<file path="src/rtl/disp_capture.sv">
// disp_capture: samples a multiplexed 7-segment display bus and
// rebuilds complete BCD frames once every digit has settled.
module disp_capture #(
  parameter int SETTLE = 4,
  parameter int NDIG   = 8
) (
  input  logic        clk,
  input  logic        rst,
  input  logic [7:0]  an,
  input  logic [7:0]  dec_ddp,
  output logic [31:0] digits,
  output logic [7:0]  dp_mask,
  output logic [7:0]  blank_mask,
  output logic        frame_valid,
  output logic        seg_err,
  output logic        an_err
);

  typedef enum logic [1:0] {
    S_WAIT,
    S_SETTLE,
    S_HOLD
  } state_t;

  localparam logic [7:0] SET_C = 8'(SETTLE);
  localparam logic [7:0] FULL  = 8'((1 << NDIG) - 1);

  state_t      state, state_n;
  logic [7:0]  cnt, cnt_n;
  logic [2:0]  idx, idx_n;
  logic        sample;
  logic        ill_q;

  logic [7:0]  nz;
  logic        one_hot;
  logic        illegal;
  logic [2:0]  sel_idx;

  logic [6:0]  lit;
  logic [3:0]  nib;
  logic        blank;
  logic        bad;

  logic [31:0] sh_dig, sh_dig_n;
  logic [7:0]  sh_dp, sh_dp_n;
  logic [7:0]  sh_bl, sh_bl_n;
  logic [7:0]  seen, seen_n;
  logic        done;

  assign nz      = ~an;
  assign one_hot = (nz != 8'd0) && ((nz & (nz - 8'd1)) == 8'd0);
  assign illegal = (nz != 8'd0) && !one_hot;

  // Index of the selected digit (valid only when one_hot).
  always_comb begin
    sel_idx = 3'd0;
    for (int i = 0; i < 8; i++)
      if (nz[i]) sel_idx = 3'(i);
  end

  // Segment pattern to BCD; blank and undecodable both give F.
  always_comb begin
    lit = ~dec_ddp[7:1];
    unique case (lit)
      7'h7E:   nib = 4'd0;
      7'h30:   nib = 4'd1;
      7'h6D:   nib = 4'd2;
      7'h79:   nib = 4'd3;
      7'h33:   nib = 4'd4;
      7'h5B:   nib = 4'd5;
      7'h5F:   nib = 4'd6;
      7'h70:   nib = 4'd7;
      7'h7F:   nib = 4'd8;
      7'h7B:   nib = 4'd9;
      default: nib = 4'hF;
    endcase
    blank = (lit == 7'd0);
    bad   = (nib == 4'hF) && !blank;
  end

  // Anode settle tracker: next state, stable count and sample strobe.
  always_comb begin
    state_n = state;
    cnt_n   = cnt;
    idx_n   = idx;
    sample  = 1'b0;
    unique case (state)
      S_WAIT: begin
        if (one_hot) begin
          cnt_n   = 8'd1;
          idx_n   = sel_idx;
          state_n = S_SETTLE;
        end
      end
      S_SETTLE: begin
        if (one_hot && sel_idx == idx) begin
          if (cnt + 8'd1 >= SET_C) begin
            cnt_n   = SET_C;
            sample  = 1'b1;
            state_n = S_HOLD;
          end else begin
            cnt_n = cnt + 8'd1;
          end
        end else if (one_hot) begin
          cnt_n = 8'd1;
          idx_n = sel_idx;
        end else begin
          cnt_n   = 8'd0;
          state_n = S_WAIT;
        end
      end
      S_HOLD: begin
        if (one_hot && sel_idx == idx) begin
          state_n = S_HOLD;
        end else if (one_hot) begin
          cnt_n   = 8'd1;
          idx_n   = sel_idx;
          state_n = S_SETTLE;
        end else begin
          cnt_n   = 8'd0;
          state_n = S_WAIT;
        end
      end
      default: begin
        cnt_n   = 8'd0;
        state_n = S_WAIT;
      end
    endcase
  end

  // Shadow frame update and completion detect.
  always_comb begin
    sh_dig_n = sh_dig;
    sh_dp_n  = sh_dp;
    sh_bl_n  = sh_bl;
    seen_n   = seen;
    if (sample) begin
      sh_dig_n[4*idx +: 4] = nib;
      sh_dp_n[idx]         = ~dec_ddp[0];
      sh_bl_n[idx]         = blank;
      seen_n               = (seen | (8'd1 << idx)) & FULL;
    end
    done = sample && (seen_n == FULL);
  end

  // Tracker registers.
  always_ff @(posedge clk or posedge rst) begin
    if (rst) begin
      state <= S_WAIT;
      cnt   <= 8'd0;
      idx   <= 3'd0;
      ill_q <= 1'b0;
    end else begin
      state <= state_n;
      cnt   <= cnt_n;
      idx   <= idx_n;
      ill_q <= illegal;
    end
  end

  // Shadow registers; seen clears as the frame is published.
  always_ff @(posedge clk or posedge rst) begin
    if (rst) begin
      sh_dig <= 32'd0;
      sh_dp  <= 8'd0;
      sh_bl  <= 8'd0;
      seen   <= 8'd0;
    end else begin
      sh_dig <= sh_dig_n;
      sh_dp  <= sh_dp_n;
      sh_bl  <= sh_bl_n;
      seen   <= done ? 8'd0 : seen_n;
    end
  end

  // Published frame and status pulses.
  always_ff @(posedge clk or posedge rst) begin
    if (rst) begin
      digits      <= 32'd0;
      dp_mask     <= 8'd0;
      blank_mask  <= 8'd0;
      frame_valid <= 1'b0;
      seg_err     <= 1'b0;
      an_err      <= 1'b0;
    end else begin
      if (done) begin
        digits     <= sh_dig_n;
        dp_mask    <= sh_dp_n;
        blank_mask <= sh_bl_n;
      end
      frame_valid <= done;
      seg_err     <= sample && bad;
      an_err      <= illegal && !ill_q;
    end
  end

endmodule

</file>
<file path="config.mk">
export PLATFORM = asap7
export DESIGN_NAME = disp_capture
export DESIGN_NICKNAME = d
export VERILOG_FILES = /design/src/rtl/disp_capture.sv
export SDC_FILE = /design/constraint.sdc
export NUM_CORES = 1
export LEC_CHECK = 0
export BUFFER_PORTS_ARGS = -buffer_cell BUFx2_ASAP7_75t_R
export CAP_MARGIN = 15
export CELL_PAD_IN_SITES_DETAIL_PLACEMENT = 0
export CELL_PAD_IN_SITES_GLOBAL_PLACEMENT = 1
export CORE_MARGIN = 3
export CORE_UTILIZATION = 48
export CORNER = WC
export CTS_CLUSTER_DIAMETER = 15
export DETAILED_ROUTE_END_ITERATION = 8
export HOLD_SLACK_MARGIN = 15.0
export PLACE_DENSITY = 0.93
export SYNTH_ARGS = -nofsm -noshare
export SYNTH_HDL_FRONTEND = slang
export SYNTH_SLANG_ARGS = --single-unit
export TNS_END_PERCENT = 50
</file>
<file path="constraint.sdc">
# times in ps, capacitances in fF
create_clock -name clk -period 706 [get_ports clk]
set_input_delay 105.9 -clock clk [delete_from_list [all_inputs] [get_ports clk]]
set_output_delay 105.9 -clock clk [all_outputs]
set_load 0.5 [all_outputs]
</file>
======== Word level (Yosys, flattened, before mapping) ========
Cells that the tools add are included.
operators by class
  add/subtract/negate cells ............... 3
  order comparisons ....................... 3
  equality and inequality tests ........... 20
  shift operators ......................... 3
  muxes and demuxes ....................... 37
  bitwise gates (word level) .............. 5
  reductions and logical operators ........ 20
operator list
  kind                                                               count
  2-to-1 mux 8 bit                                                   8
  == test 7 bit, second input constant                               8
  one-hot mux 4 bit (10 select lines)                                1
  negation 5 -> 34 bit                                               1
  variable shift 4 x 34 -> 32 bit, first input constant              1
  indexed part select 4 x 34 -> 32 bit                               1
  bitwise mux 32 bit                                                 1
  2-to-1 mux 32 bit                                                  1
  one-hot mux 8 bit (3 select lines)                                 1
  2-to-1 mux 3 bit                                                   7
  bitwise mux 8 bit                                                  2
  == test 7 x 6 -> 1 bit, second input constant                      2
  2-to-1 mux 2 bit                                                   6
  adder 8 x 1 -> 8 bit, second input constant                        1
  AND 8 bit                                                          1
  == test 8 bit, second input constant                               1
  greater-or-equal comparator 8 x 3 -> 1 bit, second input constant  1
  logical AND 1 bit                                                  8
  logical NOT 8 bit                                                  1
  NOT 8 bit                                                          1
  OR 8 bit                                                           1
  nonzero test 8 bit                                                 1
  << shifter 1 x 3 -> 8 bit, first input constant                    1
  subtractor 8 x 1 -> 8 bit, second input constant                   1
  21 further kinds                                                   33
word-level totals
  register bits after elaboration ......... 121
  input port bits ......................... 18
  output and inout bits ................... 51
  logic and storage cells ................. 105

======== Longest topological paths before layout ========
Gate-level depths: netlist (run 1).
  depth in word-level cells ............... 16
  depth in mapped cells ................... 12
  mapped depth without buffers ............ 9

======== Worst setup path after synthesis (run 1) ========
OpenSTA, ideal clock, no wires.
  path kind ............................... input to register
  start point ............................. in an[3]
  end point ............................... reg digits[0]
  library setup time ...................... 34.1 ps
  arrival time ............................ 588.4 ps
  required time ........................... 671.9 ps
  setup slack ............................. 83.5 ps
  stages on the path ...................... 12
  buffers on the path ..................... 4
  cell sequence ........................... BUFx3 > AND3x1 > OA21x2 > AOI211x1 > OR3x1 > OR5x1 > BUFx6f > OAI22x1 > BUFx6f > BUFx6f > AO21x1 > OA21x2
on the way
  word-level cells in the longest chain between the ends .. 13
  elaborated cells between the ends (all ways) .. 19
  classes of those cells .................. 1 x add/sub; 2 x eq/ne; 9 x mux; 2 x bitwise; 5 x reduce/logical
ends and longest elaborated chain
  element                                                                            line  source
  start, declared                                                                    9     input logic [7:0] an,
  NOT 8 bit (*)                                                                      50    assign nz = ~an;
  parallel branches: the longest is 6 deep, another holds subtractor 8 x 1 -> 8 bit  --
  logical AND 1 bit (*)                                                              96    if (one_hot && sel_idx == idx) begin
  2-to-1 mux 1 bit (*)                                                               96
  2-to-1 mux 1 bit (*)                                                               87    unique case (state)
  2-to-1 mux 8 bit                                                                   137   if (sample) begin
  == test 8 bit                                                                      143   done = sample && (seen_n == FULL);
  logical AND 1 bit                                                                  143
  end signal, assigned                                                               187   digits <= sh_dig_n;
  end, declared                                                                      11    output logic [31:0] digits,
Every way passes the cells marked *.
A chain may end at the register's enable or synchronous reset.

======== Final worst setup path (run 1) ========
  start point ............................. reg idx[1]
  end point ............................... reg blank_mask[0]
on the way
  word-level cells in the longest chain between the ends .. 7
  elaborated cells between the ends (all ways) .. 16
  classes of those cells .................. 2 x order compare; 2 x eq/ne; 1 x shift; 7 x mux; 1 x bitwise; 3 x reduce/logical
ends and longest elaborated chain
  element                                                                              line  source
  start, declared                                                                      30    logic [2:0] idx, idx_n;
  start signal, assigned                                                               156   idx <= idx_n;
  parallel branches: the longest is 7 deep, another holds < comparator 3 x 4 -> 1 bit  --
  end signal, assigned                                                                 189   blank_mask <= sh_bl_n;
  end, declared                                                                        13    output logic [7:0] blank_mask,
Parallel ways; which one is timed is not known.

==> results of run 1 <==
[state kept, by name, indices dropped and copies added (netlist names)]
name and count:
cnt 3, digits 32, an_err 1, state 2, blank_mask 8, sh_dp 8, sh_bl 8, seen 8
ill_q 1, dp_mask 8, sh_dig 32, idx 3, frame_valid 1, seg_err 1
[metrics by stage]
| stage | setup slack [ps] | util (%) | hold WS (ps) | cell area (um^2) |
|---|---|---|---|---|
| floorplan | 51.9 | - | 77.1 | 88.5 |
| global placement | 46.7 | 56.9 | 80.6 | 94.7 |
| detailed placement | 27.9 | 56.9 | 82.4 | 94.7 |
| CTS | 40.2 | 60.0 | 28.7 | 99.9 |
| global route | 14.7 | 60.0 | 24.5 | 99.9 |
| finish | 27.6 | 60.0 | 29.5 | 99.9 |
[layer usage]
| metal | vias to the layer above | routed length, um |
|---|---|---|
| M5 | 0 | 59 |
| M6 | 0 | 0 |
| M2 | 3329 | 643 |
| M1 | 2155 | - |
| M7 | - | 0 |
| M3 | 403 | 864 |
| M4 | 50 | 223 |
[power by group through the flow]
| stage | clock (mW) | sequential [mW] | combinational, mW |
|---|---|---|---|
| finish | 0.172 | 0.115 | 0.0346 |
| global route | 0.179 | 0.115 | 0.0366 |
| global placement | 0 | 0.117 | 0.0336 |
| CTS | 0.173 | 0.115 | 0.0343 |
| detailed placement | 0 | 0.117 | 0.0342 |
| floorplan | 0 | 0.117 | 0.0296 |
[final timing paths]
| kind | slack, ps | start | endpoint |
|---|---|---|---|
| worst min register to register | 83 | sh_dp[4] | sh_dp[4] |
| worst max-delay path | 28 | idx[1] | blank_mask[0] |
| max in group asynchronous | 485 | rst | blank_mask[3] |
| worst max register to register | 28 | idx[1] | blank_mask[0] |
| min in group clk | 45 | dec_ddp[0] | sh_dp[4] |
| worst min-delay path | 30 | rst | sh_dig[10] |
[cell usage in the layout (no fill, tap or decap), drive strengths merged]
| cell type | synthesis | layout |
|---|---|---|
| DFFASRHQN | 116 | 116 |
| TIEHI | 1 | 116 |
| BUF | 35 | 111 |
| OA21 | 104 | 104 |
| INV | 80 | 85 |
| AO21 | 66 | 66 |
| NAND2 | 60 | 60 |
| OR3 | 16 | 16 |
| AND4 | 10 | 10 |
| AND3 | 10 | 10 |
| AOI21 | 9 | 9 |
| OR4 | 9 | 9 |
| OR5 | 7 | 7 |
| AND2 | 7 | 7 |
| OA211 | 6 | 6 |
| OAI21 | 5 | 5 |
| NOR2 | 5 | 5 |
| MAJ | 3 | 3 |
| OR2 | 3 | 3 |
| AOI211 | 2 | 2 |
| AO22 | 2 | 2 |
| NAND3 | 2 | 2 |
| XOR2 | 1 | 1 |
| AND5 | 1 | 1 |
| AO221 | 1 | 1 |
| NOR3 | 1 | 1 |
| OAI22 | 1 | 1 |
| OA22 | 1 | 1 |
| AO32 | 1 | 1 |
| AOI22 | 1 | 1 |
[critical path, cell delays in order (launching register included)]
cell         delay, ps
DFFASRHQNx1        128
INVx1               58
OA211x2             51
AOI211x1            24
OR3x1               78
OR5x1               84
OAI22x1             38
BUFx3               82
AO21x1              50
OA21x2              33
[what timing repair did]
item / CTS / global route
hold buffers: 1 / 0
resized for setup: 0 / 0
endpoints found under the hold margin: 23 / 0
[cell families (layout without fill, tap and decap cells)]
| logic type | after synthesis | after routing | share of synthesized area (%) |
|---|---|---|---|
| adders and majority gates | 3 | 3 | 0.472 |
| DFF | 116 | 116 | 52.7 |
| and+or+nand+nor | 131 | 131 | 14.8 |
| other | 1 | 116 | 0.0524 |
| AOI/OAI and AO/OA | 199 | 199 | 24.0 |
| xor gates and xnor gates | 1 | 1 | 0.192 |
| buffers and inverters | 115 | 196 | 7.76 |
[area by class of cell]
class	instances	area, um^2
well taps	94	2.74
repair buffers	86	6.43
multi-input cells	334	33.0
inverters	80	3.57
clock buffers	25	4.75
flip-flops and latches	116	44.0
tie cells	116	5.07
clock inverters	5	0.452
fillers	837	66.6
==> metrics.cfg, run 1 <==
[placement]
place_congestion=0.554
place_inst=825
dp_hpwl_um=1300
portBuffers=68

[clock_tree]
insertion_delay_ps=122
root_buffer=BUFx4
cts_tree=done
cts_buffers=17
post-cts-setup-buffers=0
clkSinkCount=116
path_clk_slew_ps=20
clockBufferDepth=2
ctsHtreeMaxLevel=4

[timing]
min_period_ps=678
hold_viol_final=0
relSlewSlack_pct=17.2
setup_viol=0
fmax_mhz=1470
post-route-period-util_pct=96.1
tns_ps=0
rsz0062_at_grt=no
finalClockSkew_ps=8.16
worstMarginPinSlew_ps=265
drv_slew=0

[floorplan]
ioPinCount=69
die_w_um=19.2
rows=47
core_um2=167
die_y_um=19.2
start_util_pct=50.1
die_area_um2=368

[synth]
synth_top_area_cell=DFFASRHQNx1
synth_area_leaders=DFFASRHQNx1, OA21x2, AO21x1
synthFlopType=DFFASRHQNx1
ys_types=36
seq_area_frac_synth_pct=52.7
yosysWarnings=1
synth_area_per_cell_um2=0.147
synth_top_cells_by_count=DFFASRHQNx1, OA21x2, INVx1, AO21x1, NAND2x1
yosys.area.top_type_share_pct=52.7
synth-seq-cells=116
netlist_instances=566
async_flop_share_pct=100
synth.most_common_cell=DFFASRHQNx1
synth_area_um2=83.4

[power]
power.internal_uw=234
sw_frac_of_total_pct=26.9
share_comb_of_total_power_pct=10.8
switching_power_uw=86.3
vdd_ir_drop_max_uv=1120
power_uw=321
seq_power_share_pct=35.7
p_leak_nw=1150
power.density_nw_per_um2=3220
p_clk_share_pct=53.6

[worst_setup_path]
critPathLaunchType=flop
worstRegToRegCells=9
worstPathRequired_ps=792
critPathCaptureType=flop
path_class=flop to flop
arrival_ps=765
crit_fanout=34

[route]
drc_errors=0
vias=5937
dr.first_iter.drc_count=158
ant_nets=0
via_per_inst=6.94
detail_route.wl_per_cell_um=2.09
wl_um=1790
first_pass_iters=3

[global_routing]
grt_max_degree=94
gr-total-overflow=0
use_m3_pct=11.3
grt_use_total_pct=5.92
first_global_vias=5250
busiest_layer=M2
grt_use_m2_pct=13.2
grt_pass1_wl_um=2810
grtUsagem4_pct=2.58

[min_path]
hp-class=input pin to asynchronous set/reset pin

[finish]
stdcell_count=856
drive_gt1_share_pct=32.2
layout.nets=769
syn2layout_area_growth_pct=19.8
n_antenna_cell=0

[job]
drv_cap=0

[outcome]
status=completed

Note: power is estimated with default switching activity, not from simulation.
==> run 2, diff against run 1 <==
- RECOVER_POWER: default -> 25
==> metrics.cfg, run 2 (synthesized netlist as in run 1, its figures left out) <==
[timing]
post-route-period-util_pct=96.1  ; unchanged
layout_setup_ws_ps=27.6  ; unchanged
min_period_ps=678  ; unchanged
drv_slew=94  ; +94
finalClockSkew_ps=8.16  ; unchanged
tns_ps=0  ; unchanged
hold_viol_final=0  ; unchanged
fmax_mhz=1470  ; unchanged
rsz0062_at_grt=no
worstMarginPinSlew_ps=635  ; +370 ps
setup_viol=0  ; unchanged
relSlewSlack_pct=-98.4  ; -120 points

[route]
wl_um=1790  ; unchanged
dr.first_iter.drc_count=158  ; unchanged
drt-m2-wl_um=643  ; unchanged
ant_nets=0  ; unchanged
first_pass_iters=3  ; unchanged
vias=5937  ; unchanged
wl_m4_um=223  ; unchanged
drc_errors=0  ; unchanged
detail_route.wl_per_cell_um=2.09  ; unchanged
via_per_inst=6.94  ; unchanged
m3_length_um=864  ; unchanged

[global_routing]
busiest_layer=M2
grt_use_m2_pct=13.2  ; unchanged
grtUsagem4_pct=2.58  ; unchanged
grt_pass1_wl_um=2810  ; unchanged
first_global_vias=5250  ; unchanged
grt_use_total_pct=5.92  ; unchanged
use_m3_pct=11.3  ; unchanged
gr-total-overflow=0  ; unchanged
grt_max_degree=94  ; unchanged

[finish]
largestRegisters=digits x32, sh_dig x32
drive_gt1_share_pct=32.0  ; -0.13 points
stdcell_count=856  ; unchanged
n_antenna_cell=0  ; unchanged
postLayoutCellArea_um2=99.8  ; -0.12%
layout.nets=769  ; unchanged
syn2layout_area_growth_pct=19.6
layout_common_cells=DFFASRHQNx1, TIEHIx1, OA21x2, BUFx2, INVx1
fillCellCount=837  ; unchanged

[job]
drv_cap=0  ; unchanged

[clock_tree]
post-cts-setup-buffers=0  ; unchanged
ctsHtreeMaxLevel=4  ; unchanged
insertion_delay_ps=122  ; about the same
cts_buffers=17  ; unchanged
root_buffer=BUFx4
cts_resized=0  ; unchanged
clkSinkCount=116  ; unchanged
clockBufferDepth=2  ; unchanged
cts.hold.buffers_added=1  ; unchanged
path_clk_slew_ps=21  ; about the same
cts_tree=done

[floorplan]
core_um2=167  ; unchanged
die_w_um=19.2  ; unchanged
rows=47  ; unchanged
ioPinCount=69  ; unchanged
die_area_um2=368  ; unchanged
die_y_um=19.2  ; unchanged
start_util_pct=50.1  ; unchanged

[placement]
dp_hpwl_um=1300  ; unchanged
portBuffers=68  ; unchanged
place_congestion=0.554  ; unchanged
post-place-ws_ps=27.9  ; unchanged
place_inst=825  ; unchanged
place_area_um2=94.7  ; unchanged

[worst_setup_path]
arrival_ps=765  ; about the same
crit_fanout=34  ; unchanged
critPathLaunchType=flop
worstPathRequired_ps=792  ; about the same
worstRegToRegCells=9  ; unchanged
path_class=flop to flop
critPathCaptureType=flop

[power]
power.internal_uw=234  ; about the same
p_leak_nw=1150  ; -0.25%
seq_power_share_pct=35.7  ; about the same
share_comb_of_total_power_pct=10.7  ; about the same
power.density_nw_per_um2=3220  ; +0.15%
vdd_ir_drop_max_uv=1120  ; about the same
sw_frac_of_total_pct=26.8  ; -0.027 points
switching_power_uw=86.3  ; about the same
power_uw=321  ; about the same
p_clk_share_pct=53.5  ; about the same

[min_path]
hp-class=input pin to flop
hold_depth=3

[outcome]
status=complete, but fails checks
violations=max-slew violations

[run 2: final timing paths]
path | startpoint | to | slack (ps)
max in group asynchronous | rst | blank_mask[3] | 191
max reg2reg | idx[1] | blank_mask[0] | 28
min | dec_ddp[0] | sh_dp[4] | 45
min reg2reg | sh_dp[4] | sh_dp[4] | 83
max | idx[1] | blank_mask[0] | 28
min in group asynchronous | rst | sh_dig[10] | 94
[run 2: power by group through the flow]
stage	Clock, mW	Combinational [mW]	Sequential (mW)
after floorplan	0	0.0296	0.117
after global placement	0	0.0336	0.117
after CTS	0.173	0.0343	0.115
final	0.172	0.0345	0.115
after global routing	0.179	0.0364	0.115
after detailed placement	0	0.0342	0.117
[run 2: final cells by class]
type,instances,area (um^2),area share (%)
Clock buffer,25,4.75,4.76
Clock inverter,5,0.452,0.453
Inverter,80,3.53,3.53
Multi-Input combinational cell,334,33.0,33.0
Sequential cell,116,44.0,44.0
Tap cell,94,2.74,2.75
Tie cell,116,5.07,5.08
Timing Repair Buffer,86,6.36,6.37
[run 2: worst max-delay path, cell delays in order, from the launching register on]
cell	delay, ps
DFFASRHQNx1	128
INVx1	58
OA211x2	51
AOI211x1	24
OR3x1	78
OR5x1	84
OAI22x1	38
BUFx3	82
AO21x1	50
OA21x2	33
[run 2: layer usage]
layer,part of all wire [%],vias up
M6,0,0
M3,48,403
M5,3.3,0
M7,0,-
M1,-,2155
M2,36,3329
M4,12,50
[run 2: through the flow]
stage                     util [%]  hold slack, ps
after CTS                     60.0            28.7
after detailed placement      56.9            82.4
after global routing          60.0            38.9
after global placement        56.9            80.6
after floorplan                  -            77.1
final                         60.0            44.7
==> run 3, diff against run 2 <==
- SETUP_SLACK_MARGIN: default -> 40.0
==> metrics.cfg, run 3 (synthesized netlist as in run 1, its figures left out) <==
[clock_tree]
cts_tree=done
clkSinkCount=116  ; unchanged
clockBufferDepth=2  ; unchanged
insertion_delay_ps=122  ; about the same
ctsHtreeMaxLevel=4  ; unchanged
cts_buffers=17  ; unchanged
root_buffer=BUFx4
path_clk_slew_ps=21  ; about the same

[route]
wl_um=1790  ; +0.11%
vias=5883  ; -0.91%
ant_nets=0  ; unchanged
drc_errors=0  ; unchanged
dr.first_iter.drc_count=168  ; +6.3%
detail_route.wl_per_cell_um=2.09  ; about the same
via_per_inst=6.86  ; -1.0%
first_pass_iters=4  ; +1

[worst_setup_path]
critPathLaunchType=flop
critPathCaptureType=flop
crit_fanout=34  ; unchanged
endpoint=digits[12]
reg2reg_to=digits[12]
arrival_ps=738  ; -26 ps
path_class=flop to flop
r2r-start=idx[1]
timing.critical_path.from=idx[1]
worstPathRequired_ps=792  ; about the same
worstRegToRegCells=9  ; unchanged
r2r_setup_slack_ps=54  ; +27 ps

[timing]
finalClockSkew_ps=8.34  ; +0.183 ps
setup_viol=0  ; unchanged
min_period_ps=652  ; -26.6 ps
worstMarginPinSlew_ps=640  ; +5.52 ps
post-route-period-util_pct=92.3  ; -3.8 points
hold_viol_final=0  ; unchanged
layout_setup_ws_ps=54.2  ; +26.6 ps
rsz0062_at_grt=no
fmax_mhz=1530  ; +4.1%
relSlewSlack_pct=-100  ; -1.7 points
drv_slew=94  ; unchanged
tns_ps=0  ; unchanged

[floorplan]
start_util_pct=50.1  ; unchanged
die_w_um=19.2  ; unchanged
ioPinCount=69  ; unchanged
die_y_um=19.2  ; unchanged
die_area_um2=368  ; unchanged
rows=47  ; unchanged
core_um2=167  ; unchanged

[placement]
dp_hpwl_um=1300  ; unchanged
place_congestion=0.554  ; unchanged
post-place-ws_ps=27.9  ; unchanged
place_inst=825  ; unchanged
place_area_um2=94.7  ; unchanged
portBuffers=68  ; unchanged

[power]
power.density_nw_per_um2=3220  ; about the same
power_uw=322  ; +0.14%
vdd_ir_drop_max_uv=1120  ; -0.12%
p_leak_nw=1150  ; +0.29%

[job]
drv_cap=0  ; unchanged

[outcome]
violations=max-slew violations
status=complete, but fails checks

[finish]
postLayoutCellArea_um2=100  ; +0.13%
n_antenna_cell=0  ; unchanged
syn2layout_area_growth_pct=19.8
layout_common_cells=DFFASRHQNx1, TIEHIx1, OA21x2, BUFx2, INVx1
drive_gt1_share_pct=32.1  ; +0.089 points
stdcell_count=857  ; +0.12%
largestRegisters=digits x32, sh_dig x32
layout.nets=770  ; +0.13%

[global_routing]
grt_max_degree=94  ; unchanged
first_global_vias=5250  ; unchanged
grt_pass1_wl_um=2810  ; unchanged
grt_use_total_pct=5.92  ; unchanged
gr-total-overflow=0  ; unchanged

[min_path]
hp-class=input pin to flop

==> run 3: cell types whose count changed in the layout (fill, tap and decap cells not counted), sizes merged <==
cell,delta
BUF,+1
==> run 3: timing repair <==
action,4_1_cts,5_1_grt
gates resized for setup,0,4
hold buffers,1,0
endpoints found under the setup margin,0,40
endpoints found under the hold margin,23,0
setup buffers,0,1
==> run 3: how the worst min path moves through the flow <==
stage                          start        end  slack [ps]  cells after the start
after floorplan             sh_dp[4]   sh_dp[4]          77                      1
after global placement      sh_dp[4]   sh_dp[4]          81                      1
after detailed placement    sh_dp[4]   sh_dp[4]          82                      1
after CTS                        rst  digits[8]          29                      3
after global routing      dec_ddp[0]   sh_dp[4]          39                      3
final                     dec_ddp[0]   sh_dp[4]          44                      3
==> run 3: report_power, final <==
group | switching (mW) | internal (mW) | leakage [nW]
Sequential | 0.00289 | 0.112 | 284
Clock | 0.0615 | 0.111 | 104
Combinational | 0.0221 | 0.0119 | 766
Total | 0.0866 | 0.234 | 1150
==> run 3: layout make-up <==
class | instances | area (um^2)
tap | 94 | 2.74
clock buffer | 25 | 4.75
sequential | 116 | 44.0
clock inverter | 5 | 0.452
inverter | 80 | 3.53
timing repair buffer | 87 | 6.49
multi-input combinational | 334 | 33.0
tie | 116 | 5.07
fill | 840 | 66.6
==> run 3: layer usage <==
layer / part of all wire, % / wire (um) / global-route usage [%]
M4: 12 / 219 / 2.58
M5: 3.4 / 61 / 1.89
M3: 49 / 872 / 11.3
M6: 0 / 0 / 0
M7: 0 / 0 / 0
M2: 36 / 640 / 13.2
==> run 3: critical path, stage by stage (launching register included) <==
cell and delay, ps:
DFFASRHQNx1 124, INVx1 58, OA211x2 51, AOI211x1 25, OR3x1 78, OR5x1 83, OAI22x1 38, BUFx5 74
AO21x1 45, OA21x2 32
==> run 3: stage by stage <==
| step | utilization (%) | hold slack (ps) |
|---|---|---|
| final | 60.0 | 44.0 |
| after detailed placement | 56.9 | 82.4 |
| after global routing | 60.0 | 38.9 |
| after floorplan | - | 77.1 |
| after global placement | 56.9 | 80.6 |
| after CTS | 60.0 | 28.7 |
